===== src/rtl/cordic_pkg.sv =====
// Shared definitions for the CORDIC arbiter: Q16.16 format, opt codes and
// the arbiter FSM state encoding.
package cordic_pkg;

    localparam int Q_WIDTH = 32;
    localparam int Q_FRAC  = 16;

    localparam logic [1:0] OPT_COS  = 2'b00;
    localparam logic [1:0] OPT_SIN  = 2'b01;
    localparam logic [1:0] OPT_BOTH = 2'b10;

    typedef enum logic [1:0] {
        ST_IDLE,
        ST_BUSY,
        ST_RESP,
        ST_DRAIN
    } arb_state_e;

endpackage


===== src/rtl/rr_arbiter.sv =====
// Round-robin grant: the first asserted request at or after last+1 (mod N)
// wins. Purely combinational; the caller owns the last-grant register.
module rr_arbiter #(
    parameter int N  = 4,
    parameter int IW = (N > 1) ? $clog2(N) : 1
) (
    input  logic [N-1:0]  req_i,
    input  logic [IW-1:0] last_i,
    output logic [N-1:0]  gnt_o,
    output logic [IW-1:0] gnt_idx_o,
    output logic          any_o
);

    logic [IW-1:0] idx;
    logic          found;

    // Scan N positions starting just past the previous winner.
    always_comb begin
        gnt_o     = '0;
        gnt_idx_o = '0;
        found     = 1'b0;
        idx       = '0;
        for (int k = 1; k <= N; k++) begin
            idx = IW'((int'(last_i) + k) % N);
            if (!found && req_i[idx]) begin
                found      = 1'b1;
                gnt_o[idx] = 1'b1;
                gnt_idx_o  = idx;
            end
        end
    end

    assign any_o = |req_i;

endmodule


===== src/rtl/cordic_arbiter.sv =====
// Shares one iterative cordic core among N_REQ requesters with round-robin
// arbitration and a one-hot valid/ready response channel.
// Optional feature: define CORDIC_ARB_TIMEOUT_EN to abort an operation whose
// core never signals done within TIMEOUT cycles (response flagged rsp_err).
module cordic_arbiter
    import cordic_pkg::*;
#(
    parameter int N_REQ   = 4,
    parameter int TIMEOUT = 64
) (
    input  logic                     clk,
    input  logic                     reset,
    input  logic [N_REQ-1:0]         req_valid,
    output logic [N_REQ-1:0]         req_ready,
    input  logic [Q_WIDTH*N_REQ-1:0] req_angle,
    input  logic [2*N_REQ-1:0]       req_opt,
    output logic [N_REQ-1:0]         rsp_valid,
    input  logic [N_REQ-1:0]         rsp_ready,
    output logic [Q_WIDTH-1:0]       rsp_sin,
    output logic [Q_WIDTH-1:0]       rsp_cos,
    output logic                     rsp_err,
    output logic [Q_WIDTH-1:0]       cordic_angle,
    output logic [1:0]               cordic_opt,
    output logic                     cordic_enable,
    input  logic [Q_WIDTH-1:0]       cordic_sin,
    input  logic [Q_WIDTH-1:0]       cordic_cos,
    input  logic                     cordic_done
);

    localparam int IW = (N_REQ > 1) ? $clog2(N_REQ) : 1;

    if (N_REQ < 2 || N_REQ > 8 || TIMEOUT < 1) begin : g_bad_cfg
        $error("cordic_arbiter: N_REQ must be 2..8 and TIMEOUT >= 1");
    end

    arb_state_e         state_q, state_d;
    logic [IW-1:0]      last_q, last_d;
    logic [Q_WIDTH-1:0] angle_q, angle_d;
    logic [1:0]         opt_q, opt_d;
    logic [Q_WIDTH-1:0] sin_q, sin_d;
    logic [Q_WIDTH-1:0] cos_q, cos_d;

    logic [N_REQ-1:0]   gnt;
    logic [IW-1:0]      gnt_idx;
    logic               gnt_any;

`ifdef CORDIC_ARB_TIMEOUT_EN
    localparam int CW = $clog2(TIMEOUT + 1);
    logic          err_q, err_d;
    logic [CW-1:0] cnt_q, cnt_d;
`endif

    rr_arbiter #(.N(N_REQ), .IW(IW)) u_rr (
        .req_i     (req_valid),
        .last_i    (last_q),
        .gnt_o     (gnt),
        .gnt_idx_o (gnt_idx),
        .any_o     (gnt_any)
    );

    // Next-state and datapath capture; everything holds unless a transition fires.
    always_comb begin
        state_d = state_q;
        last_d  = last_q;
        angle_d = angle_q;
        opt_d   = opt_q;
        sin_d   = sin_q;
        cos_d   = cos_q;
`ifdef CORDIC_ARB_TIMEOUT_EN
        err_d   = err_q;
        cnt_d   = cnt_q;
`endif
        unique case (state_q)
            ST_IDLE: begin
                if (gnt_any) begin
                    last_d  = gnt_idx;
                    angle_d = req_angle[Q_WIDTH*gnt_idx +: Q_WIDTH];
                    opt_d   = req_opt[2*gnt_idx +: 2];
                    state_d = ST_BUSY;
`ifdef CORDIC_ARB_TIMEOUT_EN
                    cnt_d   = '0;
`endif
                end
            end
            ST_BUSY: begin
                if (cordic_done) begin
                    sin_d   = cordic_sin;
                    cos_d   = cordic_cos;
                    state_d = ST_RESP;
`ifdef CORDIC_ARB_TIMEOUT_EN
                    err_d   = 1'b0;
                end else if (cnt_q == CW'(TIMEOUT - 1)) begin
                    // Core never answered: return a zeroed, error-flagged result.
                    sin_d   = '0;
                    cos_d   = '0;
                    err_d   = 1'b1;
                    state_d = ST_RESP;
                end else begin
                    cnt_d   = cnt_q + 1'b1;
`endif
                end
            end
            ST_RESP: begin
                if (rsp_ready[last_q]) state_d = ST_DRAIN;
            end
            ST_DRAIN: begin
                // A core may hold done high after enable drops; wait it out.
                if (!cordic_done) state_d = ST_IDLE;
            end
            default: state_d = ST_IDLE;
        endcase
    end

    // State and operand/result registers; last grant resets so requester 0 wins first.
    always_ff @(posedge clk or negedge reset) begin
        if (!reset) begin
            state_q <= ST_IDLE;
            last_q  <= IW'(N_REQ - 1);
            angle_q <= '0;
            opt_q   <= '0;
            sin_q   <= '0;
            cos_q   <= '0;
`ifdef CORDIC_ARB_TIMEOUT_EN
            err_q   <= 1'b0;
            cnt_q   <= '0;
`endif
        end else begin
            state_q <= state_d;
            last_q  <= last_d;
            angle_q <= angle_d;
            opt_q   <= opt_d;
            sin_q   <= sin_d;
            cos_q   <= cos_d;
`ifdef CORDIC_ARB_TIMEOUT_EN
            err_q   <= err_d;
            cnt_q   <= cnt_d;
`endif
        end
    end

    // req_ready is gated by reset so no accept strobe shows while reset is held.
    assign req_ready     = (state_q == ST_IDLE && reset) ? gnt : '0;
    assign cordic_enable = (state_q == ST_BUSY);
    assign rsp_valid     = (state_q == ST_RESP) ? (N_REQ'(1) << last_q) : '0;
    assign rsp_sin       = sin_q;
    assign rsp_cos       = cos_q;
    assign cordic_angle  = angle_q;
    assign cordic_opt    = opt_q;
`ifdef CORDIC_ARB_TIMEOUT_EN
    assign rsp_err       = err_q;
`else
    assign rsp_err       = 1'b0;
`endif

endmodule


===== config.mk =====
export PLATFORM = ihp-sg13g2
export DESIGN_NAME = cordic_arbiter
export DESIGN_NICKNAME = d
export VERILOG_FILES = /design/src/rtl/cordic_pkg.sv /design/src/rtl/rr_arbiter.sv /design/src/rtl/cordic_arbiter.sv
export SDC_FILE = /design/constraint.sdc
export NUM_CORES = 1
export LEC_CHECK = 0
export BUFFER_PORTS_ARGS = -buffer_cell sg13g2_buf_2
export CORE_ASPECT_RATIO = 1.5
export CORE_MARGIN = 25
export CORE_UTILIZATION = 30
export CTS_BUF_LIST = sg13g2_buf_8
export CTS_CLUSTER_DIAMETER = 100
export CTS_CLUSTER_SIZE = 7
export DETAILED_ROUTE_END_ITERATION = 7
export PLACE_DENSITY = 0.56
export SETUP_SLACK_MARGIN = 0.15
export SLEW_MARGIN = 20
export SYNTH_ARGS = -nofsm -noshare
export SYNTH_HDL_FRONTEND = slang
export SYNTH_SLANG_ARGS = --single-unit

===== constraint.sdc =====
create_clock -name clk -period 1.9 [get_ports clk]
set_clock_uncertainty 0.2 [all_clocks]
set_input_delay 0.19 -clock clk [delete_from_list [all_inputs] [get_ports clk]]
set_output_delay 0.19 -clock clk [all_outputs]
set_load 0.01 [all_outputs]

Word-level counts from Yosys, hierarchy flattened

Cells that the tools add are included.

Register bits: 102
Input bits: 211
Output and inout bits: 108
Word-level logic and storage cells: 84

Add/subtract/negate cells: 4
Magnitude comparators: 9
Equality and inequality tests: 7
Shifts and indexed selects: 3
Muxes and demuxes: 36
Bitwise gates (word level): 3
Reductions and logical operators: 16

Operators by type and width:

| cell                                                       | count |
|---|---|
| indexed part select 128 x 8 -> 32 bit                      | 1 |
| two-way mux 4 bit                                          | 6 |
| two-way mux 2 bit                                          | 8 |
| less-than comparator 2 x 3 -> 1 bit, second input constant | 5 |
| two-way mux 1 bit                                          | 12 |
| OR 4 bit                                                   | 3 |
| binary-select mux 1 bit (select 2 bit)                     | 5 |
| demux 1 bit (select 2 bit)                                 | 4 |
| >= comparator 2 x 1 -> 1 bit, second input constant        | 4 |
| logical AND 1 bit                                          | 8 |
| case mux 2 bit (4 select lines)                            | 1 |
| indexed part select 8 x 4 -> 2 bit                         | 1 |
| inequality test 2 bit, second input constant               | 3 |
| adder 2 x 1 -> 2 bit, second input constant                | 2 |
| adder 2 bit, second input constant                         | 2 |
| == test 2 bit, second input constant                       | 2 |
| AND reduction 2 bit                                        | 2 |
| AND reduction 4 bit                                        | 1 |
| OR reduction 4 bit                                         | 1 |
| left shift 1 x 2 -> 4 bit, first input constant            | 1 |
| logical NOT 1 bit                                          | 3 |
| == test 2 x 1 -> 1 bit, second input constant              | 1 |
| logical NOT 2 bit                                          | 1 |
| inequality test 2 x 1 -> 1 bit, second input constant      | 1 |

Longest topological paths before layout

Gate-level depths: netlist of the first run.

Depth after elaboration: 14
Gate-level depth with buffers: 11
Depth with buffers taken out: 5

Modules after synthesis

From an unflattened synthesis of the first run, not the netlist that was laid out.

Cell total of the unflattened synthesis: 318
Area, all modules: 9160.9 sq um

By module, submodules not included:

| module         | times used | cells each | area each (sq um) | sequential area each (sq um) |
|---|---|---|---|---|
| cordic_arbiter | 1          | 288        | 8877.8            | 4996.9 |
| rr_arbiter     | 1          | 30         | 283.0             | 0.0 |

Least setup slack after synthesis of the first run

OpenSTA, ideal clock, no wires.

Kind: input port to flip-flop
Start: input port req_valid[3]
End: register angle_q[27] (netlist: cordic_angle[27])
Setup time: 0.121 ns
Data arrival time: 1.141 ns
Required time: 1.579 ns
Slack: 0.438 ns
Stages: 11
Path buffers: 6
Cell sequence: buf_8 -> and2_1 -> buf_8 -> or3_1 -> buf_4 -> a22oi_1 -> buf_8 -> buf_8 -> buf_16 -> nand3b_1 -> nand4_1

Longest elaborated chain between the ends: 13
Elaborated cells on any way between the ends: 24
Classes of those cells: shift: 1; mux: 15; reduce/logical: 8

Ends and longest elaborated chain:

| what                                    | line                  | text |
|---|---|---|
| start: declaration                      | cordic_arbiter.sv:13  | `input logic [N_REQ-1:0] req_valid,` |
| binary-select mux 1 bit (select 2 bit)  | rr_arbiter.sv:25      | `if (!found && req_i[idx]) begin` |
| two-way mux 1 bit (not written as such) | rr_arbiter.sv:25      |  |
| two-way mux 1 bit                       | rr_arbiter.sv:25      |  |
| logical NOT 1 bit                       | rr_arbiter.sv:25      |  |
| logical AND 1 bit                       | rr_arbiter.sv:25      |  |
| two-way mux 1 bit                       | rr_arbiter.sv:25      |  |
| logical NOT 1 bit                       | rr_arbiter.sv:25      |  |
| logical AND 1 bit                       | rr_arbiter.sv:25      |  |
| two-way mux 1 bit                       | rr_arbiter.sv:25      |  |
| logical NOT 1 bit                       | rr_arbiter.sv:25      |  |
| logical AND 1 bit                       | rr_arbiter.sv:25      |  |
| two-way mux 2 bit                       | rr_arbiter.sv:25      |  |
| indexed part select 128 x 8 -> 32 bit   | cordic_arbiter.sv:77  | `angle_d = req_angle[Q_WIDTH*gnt_idx +: Q_WIDTH];` |
| end signal: assignment                  | cordic_arbiter.sv:130 | `angle_q <= angle_d;` |
| end: declaration                        | cordic_arbiter.sv:38  | `logic [Q_WIDTH-1:0] angle_q, angle_d;` |

Parallel ways exist; a longest one is shown, timed or not. The select of a mux whose other input is x is not followed.
A chain may end at the register's enable or synchronous reset.

Worst setup path after layout of the first run

Start: input port cordic_done
End: register cos_q[0] (netlist: rsp_cos[0])

Longest elaborated chain between the ends: 1

Ends and longest elaborated chain:

| what                          | line                  | text |
|---|---|---|
| start: declaration            | cordic_arbiter.sv:27  | `input logic cordic_done` |
| AND reduction 2 bit (no line) | n/a                   |  |
| end signal: assignment        | cordic_arbiter.sv:133 | `cos_q <= cos_d;` |
| end: declaration              | cordic_arbiter.sv:41  | `logic [Q_WIDTH-1:0] cos_q, cos_d;` |

Every way passes these cells.

==> run summary, run 1 <==
Total Nets Final: 1544
ratio of final minimum period to clock period: 87.2%
layout overhead on the synthesized area: 36.9%
share of the synthesized area in the top cell type: 39.4%
cells along the critical path: dlygate4sd3_1, buf_2, nand2_1, nor2_2, buf_8, buf_1, mux2_1
Well-Tap Cells: 0
Die Footprint: 65800 um^2
slowest library cell on the worst path: dlygate4sd3_1
register clock-pin slew on the reported worst setup and hold paths: 0.04 ns
ranking of synthesized cells by instance count: o21ai_1, dfrbpq_1, inv_1, nand3_1, mux2_1
effective utilization at floorplan: 30.4%
number of placement rows: 66
Post-Layout Inst Area: 17400 um^2
number of antenna violations at the first check in global routing: 0
transition time at the pin with the least slew margin: 0.355 ns
cell taking the most area after synthesis: dfrbpq_1
number of buffers created by CTS: 17
H-tree depth: 4
placed standard-cell area: 15900 um^2
Setup CP Type: in -> reg
post-layout minimum cycle time: 1.66 ns
DP HPWL: 35.5 mm
pin count of the biggest net entering global routing: 17
Post-CTS Setup Repair Bufs: 0
violations in the final reports: max-fanout violations
wl on Metal2: 21.7 mm
Clock Tree Root: buf_8
count of unique library cells instantiated by Yosys: 31
total iterations of the first detailed-routing run: 4
number of hold violations in the final report: 0
largest cells by area after synthesis: dfrbpq_1, o21ai_1, mux2_1, nand3_1, or4_1
peak fanout along the critical path: 8
Net Sw Power: 3.38 mW
placeable core region: 41800 um^2
final setup TNS: 0 ns
remaining global-route overflow: 0
routed wire length per instance: 32.9 um
number of top-level design ports: 319
Flop pwr share: 45.0%
Max stage delay on crit path: 0.35 ns
switching part of the total: 32.0%
number of max-capacitance violations reported: 0
Pwr Density: 608 nW/um^2
commonest register cell after synthesis: dfrbpq_1
outcome: complete, but fails checks
wire length of the first global-routing pass: 62.8 mm
gr usage total: 8.72%
pre-CTS WS: 0.106 ns
Total Routed Length: 44.2 mm
flop and latch count out of synthesis: 102
Worst IR Drop VDD: 5200 uV
Max-Slew Margin vs Limit: 85.8%
Routed Metal4 length: 885 um
DRC violation total after the first TritonRoute iteration: 456
total number of yosys warnings: 1
number of instances in the placed design: 1249
post-synthesis net count: 1077
Final Worst Setup Slack: 0.244 ns
Placer Congestion: 0.637
Vert. Die Dim: 302 um
CP Data Required Time: 1.82 ns
fraction of final layout cells with drive strength greater than 1: 27.4%
most instantiated library cell after synthesis: o21ai_1
Post-Synthesis Mean Instance Area: 14.7 um^2
pins over their fanout limit: 1
clock tree from TritonCTS: done
CP startpoint kind: primary input
number of sinks on the clock net: 102
average vias per placed instance: 5.88
crit end category: flip-flop
leakage power figure: 1630 nW
final number of setup-violating endpoints: 0
width of the chip: 218 um
post-layout instance count excluding filler cells: 1341
routed vias: 7881
class of the worst hold path: in -> reg
share of the yosys chip area belonging to registers: 39.4%
number of port buffers: 317
Detail Route Metal3 WL: 21.5 mm
count of mapped cells out of synthesis: 866
part of the total power dissipated in combinational logic: 43.1%
number of slew-limit violations in the final report: 0
clock network fraction of design power: 11.9%
via count of the first global-routing pass: 8160
Internal Pwr Total: 7.18 mW
clock insertion delay at the later pin of the skew report: 0.24 ns
CP Data Arrival Time: 1.58 ns
number of diodes: 0
Remaining DRCs: 0
fmax: 604 MHz
netlist area before placement: 12700 um^2
buffers from clock root to sink, at most: 2
unrepaired setup endpoints after global routing: false
DRT antenna net count: 0
-- critical path, delay by kind of cell --
| kind | cells | cell delay [ns] |
|---|---|---|
| buf+inv | 4 | 0.79 |
| mux | 1 | 0.21 |
| simple gates | 2 | 0.39 |
-- sequential cells by signal, summed over array words and instances, names as in the netlist --
| signal | flops |
|---|---|
| rsp_cos | 32 |
| state_q | 2 |
| cordic_angle | 32 |
| cordic_opt | 2 |
| rsp_sin | 32 |
| last_q | 2 |
-- logic make-up (layout without fill, tap and decap cells) --
kind of cell / Yosys count / count (layout) / share of synthesized area [%]
flops: 102 / 102 / 39.4
buf+inv: 169 / 644 / 11.1
compound gates: 184 / 184 / 13.2
other cells: 1 / 1 / 0.0572
simple gates: 344 / 344 / 26.6
mux: 66 / 66 / 9.59
-- per-layer routing --
metal | up-vias | share of wire (%) | global-route usage, %
Metal3 | 177 | 49 | 14.7
Metal5 | - | 0.095 | 0
Metal4 | 8 | 2.0 | 0.135
Metal1 | 4012 | - | -
Metal2 | 3684 | 49 | 20.7
-- power by group through the flow --
stage	clock (mW)	combinational (mW)	sequential, mW
after floorplan	0	2.50	4.89
after global placement	0	4.42	4.73
after detailed placement	0	4.43	4.76
after CTS	1.29	4.54	4.73
after global routing	1.37	4.98	4.83
final	1.26	4.55	4.75
-- what timing repair did --
| action | CTS | global route |
|---|---|---|
| hold buffers | 65 | 0 |
| setup endpoints to repair | 0 | 31 |
| gates resized for setup | 0 | 4 |
| endpoints found under the hold margin | 65 | 0 |
-- worst paths after layout --
check                                   start                to  slack [ns]  cells past startpoint
worst max-delay path              cordic_done        rsp_cos[0]        0.24                      7
worst min-delay path            req_angle[63]  cordic_angle[31]        0.04                      4
worst max register to register     state_q[1]  cordic_angle[22]        0.28                      7
worst min register to register     rsp_sin[8]        rsp_sin[8]        0.12                      1
max in group asynchronous               reset     cordic_opt[0]        0.96                      3
min in group asynchronous               reset       rsp_sin[22]        0.07                      1
-- cell usage in the layout, fill, tap and decap left out, drive strengths merged, types with 35 or more instances in the layout --
cell type	n
dfrbpq	102
dlygate4sd3	65
nand2	42
nand3	70
buf	495
a21oi	38
mux2	65
nor2	42
o21ai	142
and2	37
nand3b	35
nor2b	36
inv	84
-- area by class of cell --
cell class | count | area [um^2]
clock buffer | 17 | 401
clock inverter | 10 | 54.4
fill | 2661 | 24400
inverter | 74 | 405
multi-input combinational | 594 | 6290
sequential | 102 | 5000
tie | 1 | 7.26
timing repair buffer | 543 | 5230
-- metrics by stage --
stage	hold slack (ns)	util, %	total power [mW]
floorplan	0.0870	-	7.38
global placement	0.108	37.9	9.15
detailed placement	0.109	37.9	9.19
CTS	0.0198	41.6	10.6
global route	0.0265	41.6	11.2
finish	0.0442	41.6	10.6
(Power assumes the default switching activity.)
==> run 2, diff against run 1 <==
- CORE_UTILIZATION: 30 -> 52
- PLACE_DENSITY: 0.56 -> 0.87
==> run 2 against run 1 <==
  * The run still ends with max-fanout violations unresolved
  * Critical path depth grew 1
  * Fmax fell by 0.11%
  * Die area is 35% lower
  * Core utilization increased by 30 points
  * Global-route usage is 4.4 points higher
  * Count of clock-buffer cells in the layout stayed put
  * Sequential share of layout area up 0.32 points
  * Via count up 3.3%
  * Critical path type unchanged
==> run summary, run 2 (synthesized netlist as in run 1, its figures left out) <==
number of diodes: 0 (unchanged)
wl on Metal2: 21.3 mm (-1.7%)
remaining global-route overflow: 0 (unchanged)
Total Routed Length: 43.0 mm (-2.7%)
buffers from clock root to sink, at most: 2 (unchanged)
crit end category: flip-flop
fmax: 603 MHz (-0.11%)
fraction of final layout cells with drive strength greater than 1: 26.5% (-0.90 points)
clock insertion delay at the later pin of the skew report: 0.23 ns (about the same)
pin count of the biggest net entering global routing: 17 (unchanged)
Setup CP Type: in -> reg
Post-CTS Setup Repair Bufs: 0 (unchanged)
violations in the final reports: max-fanout violations
Well-Tap Cells: 0 (unchanged)
routed vias: 8138 (+3.3%)
average vias per placed instance: 6.14 (+4.4%)
number of port buffers: 317 (unchanged)
transition time at the pin with the least slew margin: 0.281 ns (-0.0745 ns)
CP Data Required Time: 1.81 ns (about the same)
unrepaired setup endpoints after global routing: false
leakage power figure: 557 nW (-66%)
number of top-level design ports: 319 (unchanged)
number of buffers created by CTS: 17 (unchanged)
DP HPWL: 33.0 mm (-7.3%)
via count of the first global-routing pass: 7863 (-3.6%)
effective utilization at floorplan: 53.0% (+23 points)
width of the chip: 178 um (-19%)
wire length of the first global-routing pass: 62.2 mm (-1.0%)
most common cell after layout, fill and taps aside: buf_2
class of the worst hold path: in -> reg
gr usage total: 13.1% (+4.4 points)
Final Total Pwr: 10.5 mW (-0.23%)
number of antenna violations at the first check in global routing: 0 (unchanged)
placeable core region: 24000 um^2 (-43%)
pins over their fanout limit: 1 (unchanged)
CP Data Arrival Time: 1.57 ns (about the same)
post-layout minimum cycle time: 1.66 ns (+0.00177 ns)
number of max-capacitance violations reported: 0 (unchanged)
layout overhead on the synthesized area: 35.4%
Die Footprint: 42900 um^2 (-35%)
Pwr Density: 613 nW/um^2 (+0.91%)
Worst IR Drop VDD: 12400 uV (+140%)
number of hold violations in the final report: 0 (unchanged)
number of slew-limit violations in the final report: 0 (unchanged)
Routed Metal4 length: 2.41 mm (+170%)
CP startpoint kind: primary input
Detail Route Metal3 WL: 19.2 mm (-11%)
Vert. Die Dim: 241 um (-20%)
Placer Congestion: 0.642 (+0.86%)
clock tree from TritonCTS: done
most used cells in the layout excluding fill and tap cells: buf_2, o21ai_1, buf_1, dfrbpq_1, inv_1
final number of setup-violating endpoints: 0 (unchanged)
Clock Tree Root: buf_8
outcome: complete, but fails checks
total iterations of the first detailed-routing run: 6 (+2)
register clock-pin slew on the reported worst setup and hold paths: 0.04 ns (about the same)
H-tree depth: 4 (unchanged)
Total Nets Final: 1529 (-0.97%)
number of sinks on the clock net: 102 (unchanged)
Max-Slew Margin vs Limit: 88.8% (+3.0 points)
number of placement rows: 50 (-24%)
Remaining DRCs: 0 (unchanged)
DRT antenna net count: 0 (unchanged)
DRC violation total after the first TritonRoute iteration: 718 (+57%)
routed wire length per instance: 32.4 um (-1.6%)
final setup TNS: 0 ns (unchanged)
ratio of final minimum period to clock period: 87.3% (+0.093 points)
peak fanout along the critical path: 6 (-2)
==> run 2: final timing paths <==
path,from,end,slack (ns),cells past startpoint
setup / recovery,cordic_done,rsp_sin[8],0.24,8
hold / removal,req_angle[23],cordic_angle[23],0.05,5
setup reg to reg,last_q[0],cordic_angle[18],0.28,7
hold reg to reg,rsp_sin[31],rsp_sin[31],0.12,1
max in group asynchronous,reset,rsp_sin[9],0.78,4
min in group asynchronous,reset,cordic_angle[26],0.19,2
==> run 2: final cells by class <==
cell class | instances | area (um^2)
flip-flops and latches | 102 | 5000
clock inverters | 10 | 54.4
fillers | 1124 | 6760
inverters | 74 | 403
repair buffers | 528 | 5050
multi-input cells | 594 | 6280
clock buffers | 17 | 401
tie cells | 1 | 7.26
==> run 2: per-stage QoR <==
stage,setup WS (ns),util (%),hold slack (ns),cell area [um^2],instances
floorplan,0.438,-,0.0870,12700,866
global placement,0.206,65.4,0.108,15700,1234
detailed placement,0.180,65.4,0.109,15700,1234
CTS,0.295,71.8,0.0369,17200,1326
global route,0.160,71.8,0.0224,17200,1326
finish,0.242,71.8,0.0543,17200,1326
==> run 2: worst max-delay path, cell delays in order <==
cell and delay, ns:
dlygate4sd3_1 0.35, buf_2 0.07, nand2_1 0.10, nor2_1 0.12, buf_8 0.12, buf_1 0.17
buf_1 0.22, mux2_1 0.23
==> run 2: where the power goes <==
| part | switching, mW | internal [mW] | total [mW] |
|---|---|---|---|
| combinational | 2.44 | 2.06 | 4.49 |
| sequential | 0.424 | 4.38 | 4.80 |
| clock | 0.575 | 0.669 | 1.24 |
| total | 3.43 | 7.10 | 10.5 |
==> run 2: timing repair <==
action / CTS / global route
resized for setup: 0 / 1
hold endpoints to repair: 65 / 0
setup endpoints to repair: 0 / 2
hold buffers: 65 / 0
==> run 2: layer usage <==
| metal | share of wire, % | track usage, % | up-vias |
|---|---|---|---|
| Metal5 | 0.044 | 0 | - |
| Metal4 | 5.6 | 0.706 | 5 |
| Metal3 | 45 | 19.9 | 344 |
| Metal2 | 50 | 33.4 | 3820 |
| Metal1 | - | - | 3969 |
==> run 3, diff against run 2 <==
- BUFFER_PORTS_ARGS: -buffer_cell sg13g2_buf_2 -> -buffer_cell sg13g2_buf_4
- CELL_PAD_IN_SITES_DETAIL_PLACEMENT: not set -> 2
- CELL_PAD_IN_SITES_GLOBAL_PLACEMENT: not set -> 2
- CORE_UTILIZATION: 52 -> 31
- PLACE_DENSITY: 0.87 -> 0.86
- SYNTH_HIERARCHICAL: not set -> 1
==> run 3 against run 2 <==
  * The run still ends with max-fanout violations unresolved
  * Core utilization down 19 points
  * Synthesized cell count fell by 63%
  * Count of clock-buffer cells in the layout did not move
  * Clock power barely moved
  * Critical path depth shrank 1
  * Non-clock buffer count fell by 95
  * Fmax decreased by 0.71%
  * Global-route usage decreased by 3.8 points
  * Largest power group unchanged
==> run summary, run 3 <==
outcome: complete, but fails checks
violations in the final reports: max-fanout violations
H-tree depth: 4 (unchanged)
pre-CTS WS: 0.0155 ns (-0.165 ns)
setup slack on the worst flop-to-flop path: 0.24 ns (-0.04 ns)
total number of yosys warnings: 4 (+3)
number of antenna violations at the first check in global routing: 0 (unchanged)
most instantiated library cell after synthesis: dfrbpq_1
share of the yosys chip area belonging to registers: 54.5% (+15 points)
pin count of the biggest net entering global routing: 17 (unchanged)
CP Data Arrival Time: 1.58 ns (about the same)
most common cell after layout, fill and taps aside: buf_4
Pwr Density: 702 nW/um^2 (+14%)
Remaining DRCs: 0 (unchanged)
Clock Tree Root: buf_8
cell taking the most area after synthesis: dfrbpq_1
number of sinks on the clock net: 102 (unchanged)
Net Sw Power: 2.74 mW (-20%)
Setup CP Type: in -> reg
unrepaired setup endpoints after global routing: false
number of top-level design ports: 319 (unchanged)
routed wire length per instance: 46.2 um (+43%)
netlist area before placement: 9160 um^2 (-28%)
largest cells by area after synthesis: dfrbpq_1, mux2_1, mux4_1, buf_8, buf_16
via count of the first global-routing pass: 5033 (-36%)
number of diodes: 0 (unchanged)
clock insertion delay at the later pin of the skew report: 0.23 ns (about the same)
fraction of final layout cells with drive strength greater than 1: 47.1% (+21 points)
final number of setup-violating endpoints: 0 (unchanged)
number of placement rows: 55 (+10%)
placeable core region: 29000 um^2 (+21%)
Well-Tap Cells: 0 (unchanged)
gr usage total: 9.32% (-3.8 points)
CP Data Required Time: 1.81 ns (about the same)
Flop pwr share: 45.9% (+0.3 points)
routed vias: 4379 (-46%)
register clock-pin slew on the reported worst setup and hold paths: 0.04 ns (about the same)
remaining global-route overflow: 0 (unchanged)
effective utilization at floorplan: 31.5% (-21 points)
ranking of synthesized cells by instance count: dfrbpq_1, mux2_1, mux4_1, buf_8
count of mapped cells out of synthesis: 318 (-63%)
ratio of final minimum period to clock period: 87.9% (+0.63 points)
number of hold violations in the final report: 0 (unchanged)
peak fanout along the critical path: 8 (+2)
flop and latch count out of synthesis: 102 (unchanged)
Final Total Pwr: 10.7 mW (+1.4%)
layout overhead on the synthesized area: 66.3%
post-layout minimum cycle time: 1.67 ns (+0.0119 ns)
DRT antenna net count: 0 (unchanged)
Die Footprint: 49600 um^2 (+16%)
number of slew-limit violations in the final report: 0 (unchanged)
DRC violation total after the first TritonRoute iteration: 256 (-64%)
number of max-capacitance violations reported: 0 (unchanged)
transition time at the pin with the least slew margin: 0.256 ns (-0.0246 ns)
average vias per placed instance: 5.79 (-5.6%)
clock tree from TritonCTS: done
Worst IR Drop VDD: 9170 uV (-26%)
Vert. Die Dim: 261 um (+7.9%)
total iterations of the first detailed-routing run: 4 (-2)
number of port buffers: 317 (unchanged)
Placer Congestion: 0.636 (-0.95%)
most used cells in the layout excluding fill and tap cells: buf_4, mux2_1, dfrbpq_1, dlygate4sd3_1, buf_1
share of the synthesized area in the top cell type: 54.5% (+15 points)
pins over their fanout limit: 1 (unchanged)
Final Worst Setup Slack: 0.230 ns (-0.0119 ns)
width of the chip: 190 um (+7.2%)
commonest register cell after synthesis: dfrbpq_1
switching part of the total: 25.6% (-7.0 points)
buffers from clock root to sink, at most: 2 (unchanged)
leakage power figure: 1020 nW (+83%)
post-synthesis net count: 529 (-51%)
Post-Synthesis Mean Instance Area: 28.8 um^2 (+97%)
number of buffers created by CTS: 17 (unchanged)
part of the total power dissipated in combinational logic: 42.5% (about the same)
crit end category: flip-flop
fmax: 599 MHz (-0.71%)
Total Nets Final: 959 (-37%)
count of unique library cells instantiated by Yosys: 31 (unchanged)
final setup TNS: 0 ns (unchanged)
wire length of the first global-routing pass: 48.7 mm (-22%)
Total Routed Length: 34.9 mm (-19%)
Max-Slew Margin vs Limit: 89.8% (+0.98 points)
clock network fraction of design power: 11.7% (about the same)
DP HPWL: 26.8 mm (-19%)
class of the worst hold path: in -> reg
Internal Pwr Total: 7.95 mW (+12%)
CP startpoint kind: primary input
==> run 3: logic make-up after synthesis <==
kind of cell           Yosys count  synth area share (%)
XOR/XNOR                         1                 0.158
other                            1                0.0792
multiplexers                   135                  34.1
AND/OR/NAND/NOR                 39                  3.88
buffers and inverters           28                  5.82
flip-flops                     102                  54.5
AO/OA/AOI/OAI                   12                  1.37
==> run 3: layout make-up <==
type,instances,area [um^2]
timing repair buffer,433,6110
sequential,102,5000
tie,1,7.26
fill,1618,13800
clock buffer,17,401
multi-input combinational,187,3620
clock inverter,10,54.4
inverter,6,36.3
==> run 3: worst max-delay path, stage by stage <==
cell	delay (ns)
dlygate4sd3_1	0.37
buf_4	0.10
nand2_1	0.08
nor2_2	0.23
buf_8	0.16
buf_1	0.22
mux2_1	0.23
==> run 3: power groups by stage <==
| stage | clock [mW] | sequential, mW | combinational [mW] |
|---|---|---|---|
| detailed placement | 0 | 4.89 | 4.38 |
| global route | 1.36 | 5.00 | 4.84 |
| floorplan | 0 | 4.95 | 2.36 |
| CTS | 1.26 | 4.87 | 4.52 |
| finish | 1.25 | 4.90 | 4.54 |
| global placement | 0 | 4.84 | 4.29 |
==> run 3: final timing paths <==
kind	from	endpoint	depth (start not counted)
setup reg to reg	last_q[0]	cordic_angle[17]	8
max in group asynchronous	reset	rsp_sin[2]	3
min in group asynchronous	reset	rsp_sin[23]	2
hold / removal	rsp_ready[1]	state_q[0]	4
setup / recovery	cordic_done	rsp_cos[10]	7
hold reg to reg	cordic_angle[25]	cordic_angle[25]	1
==> run 3: per-layer routing <==
| layer | global-route usage, % | wire (um) |
|---|---|---|
| Metal3 | 14.1 | 15200 |
| Metal4 | 0 | 273 |
| Metal5 | 0 | 0 |
| Metal2 | 24.3 | 19500 |
==> run 3: timing repair <==
action / CTS / global route
hold buffers: 65 / 0
pin swaps: 1 / 0
setup endpoints to repair: 31 / 31
gates resized for setup: 5 / 3
setup buffers: 1 / 0
endpoints found under the hold margin: 65 / 0
==> run 3: metrics by stage <==
stage / cell area [um^2] / hold slack [ns] / utilization (%) / cells
after global routing: 15200 / 0.0872 / 52.4 / 756
after floorplan: 9160 / 0.0870 / - / 318
final: 15200 / 0.110 / 52.4 / 756
after CTS: 15200 / 0.0954 / 52.4 / 756
after global placement: 13700 / 0.111 / 47.1 / 663
after detailed placement: 13700 / 0.112 / 47.1 / 663
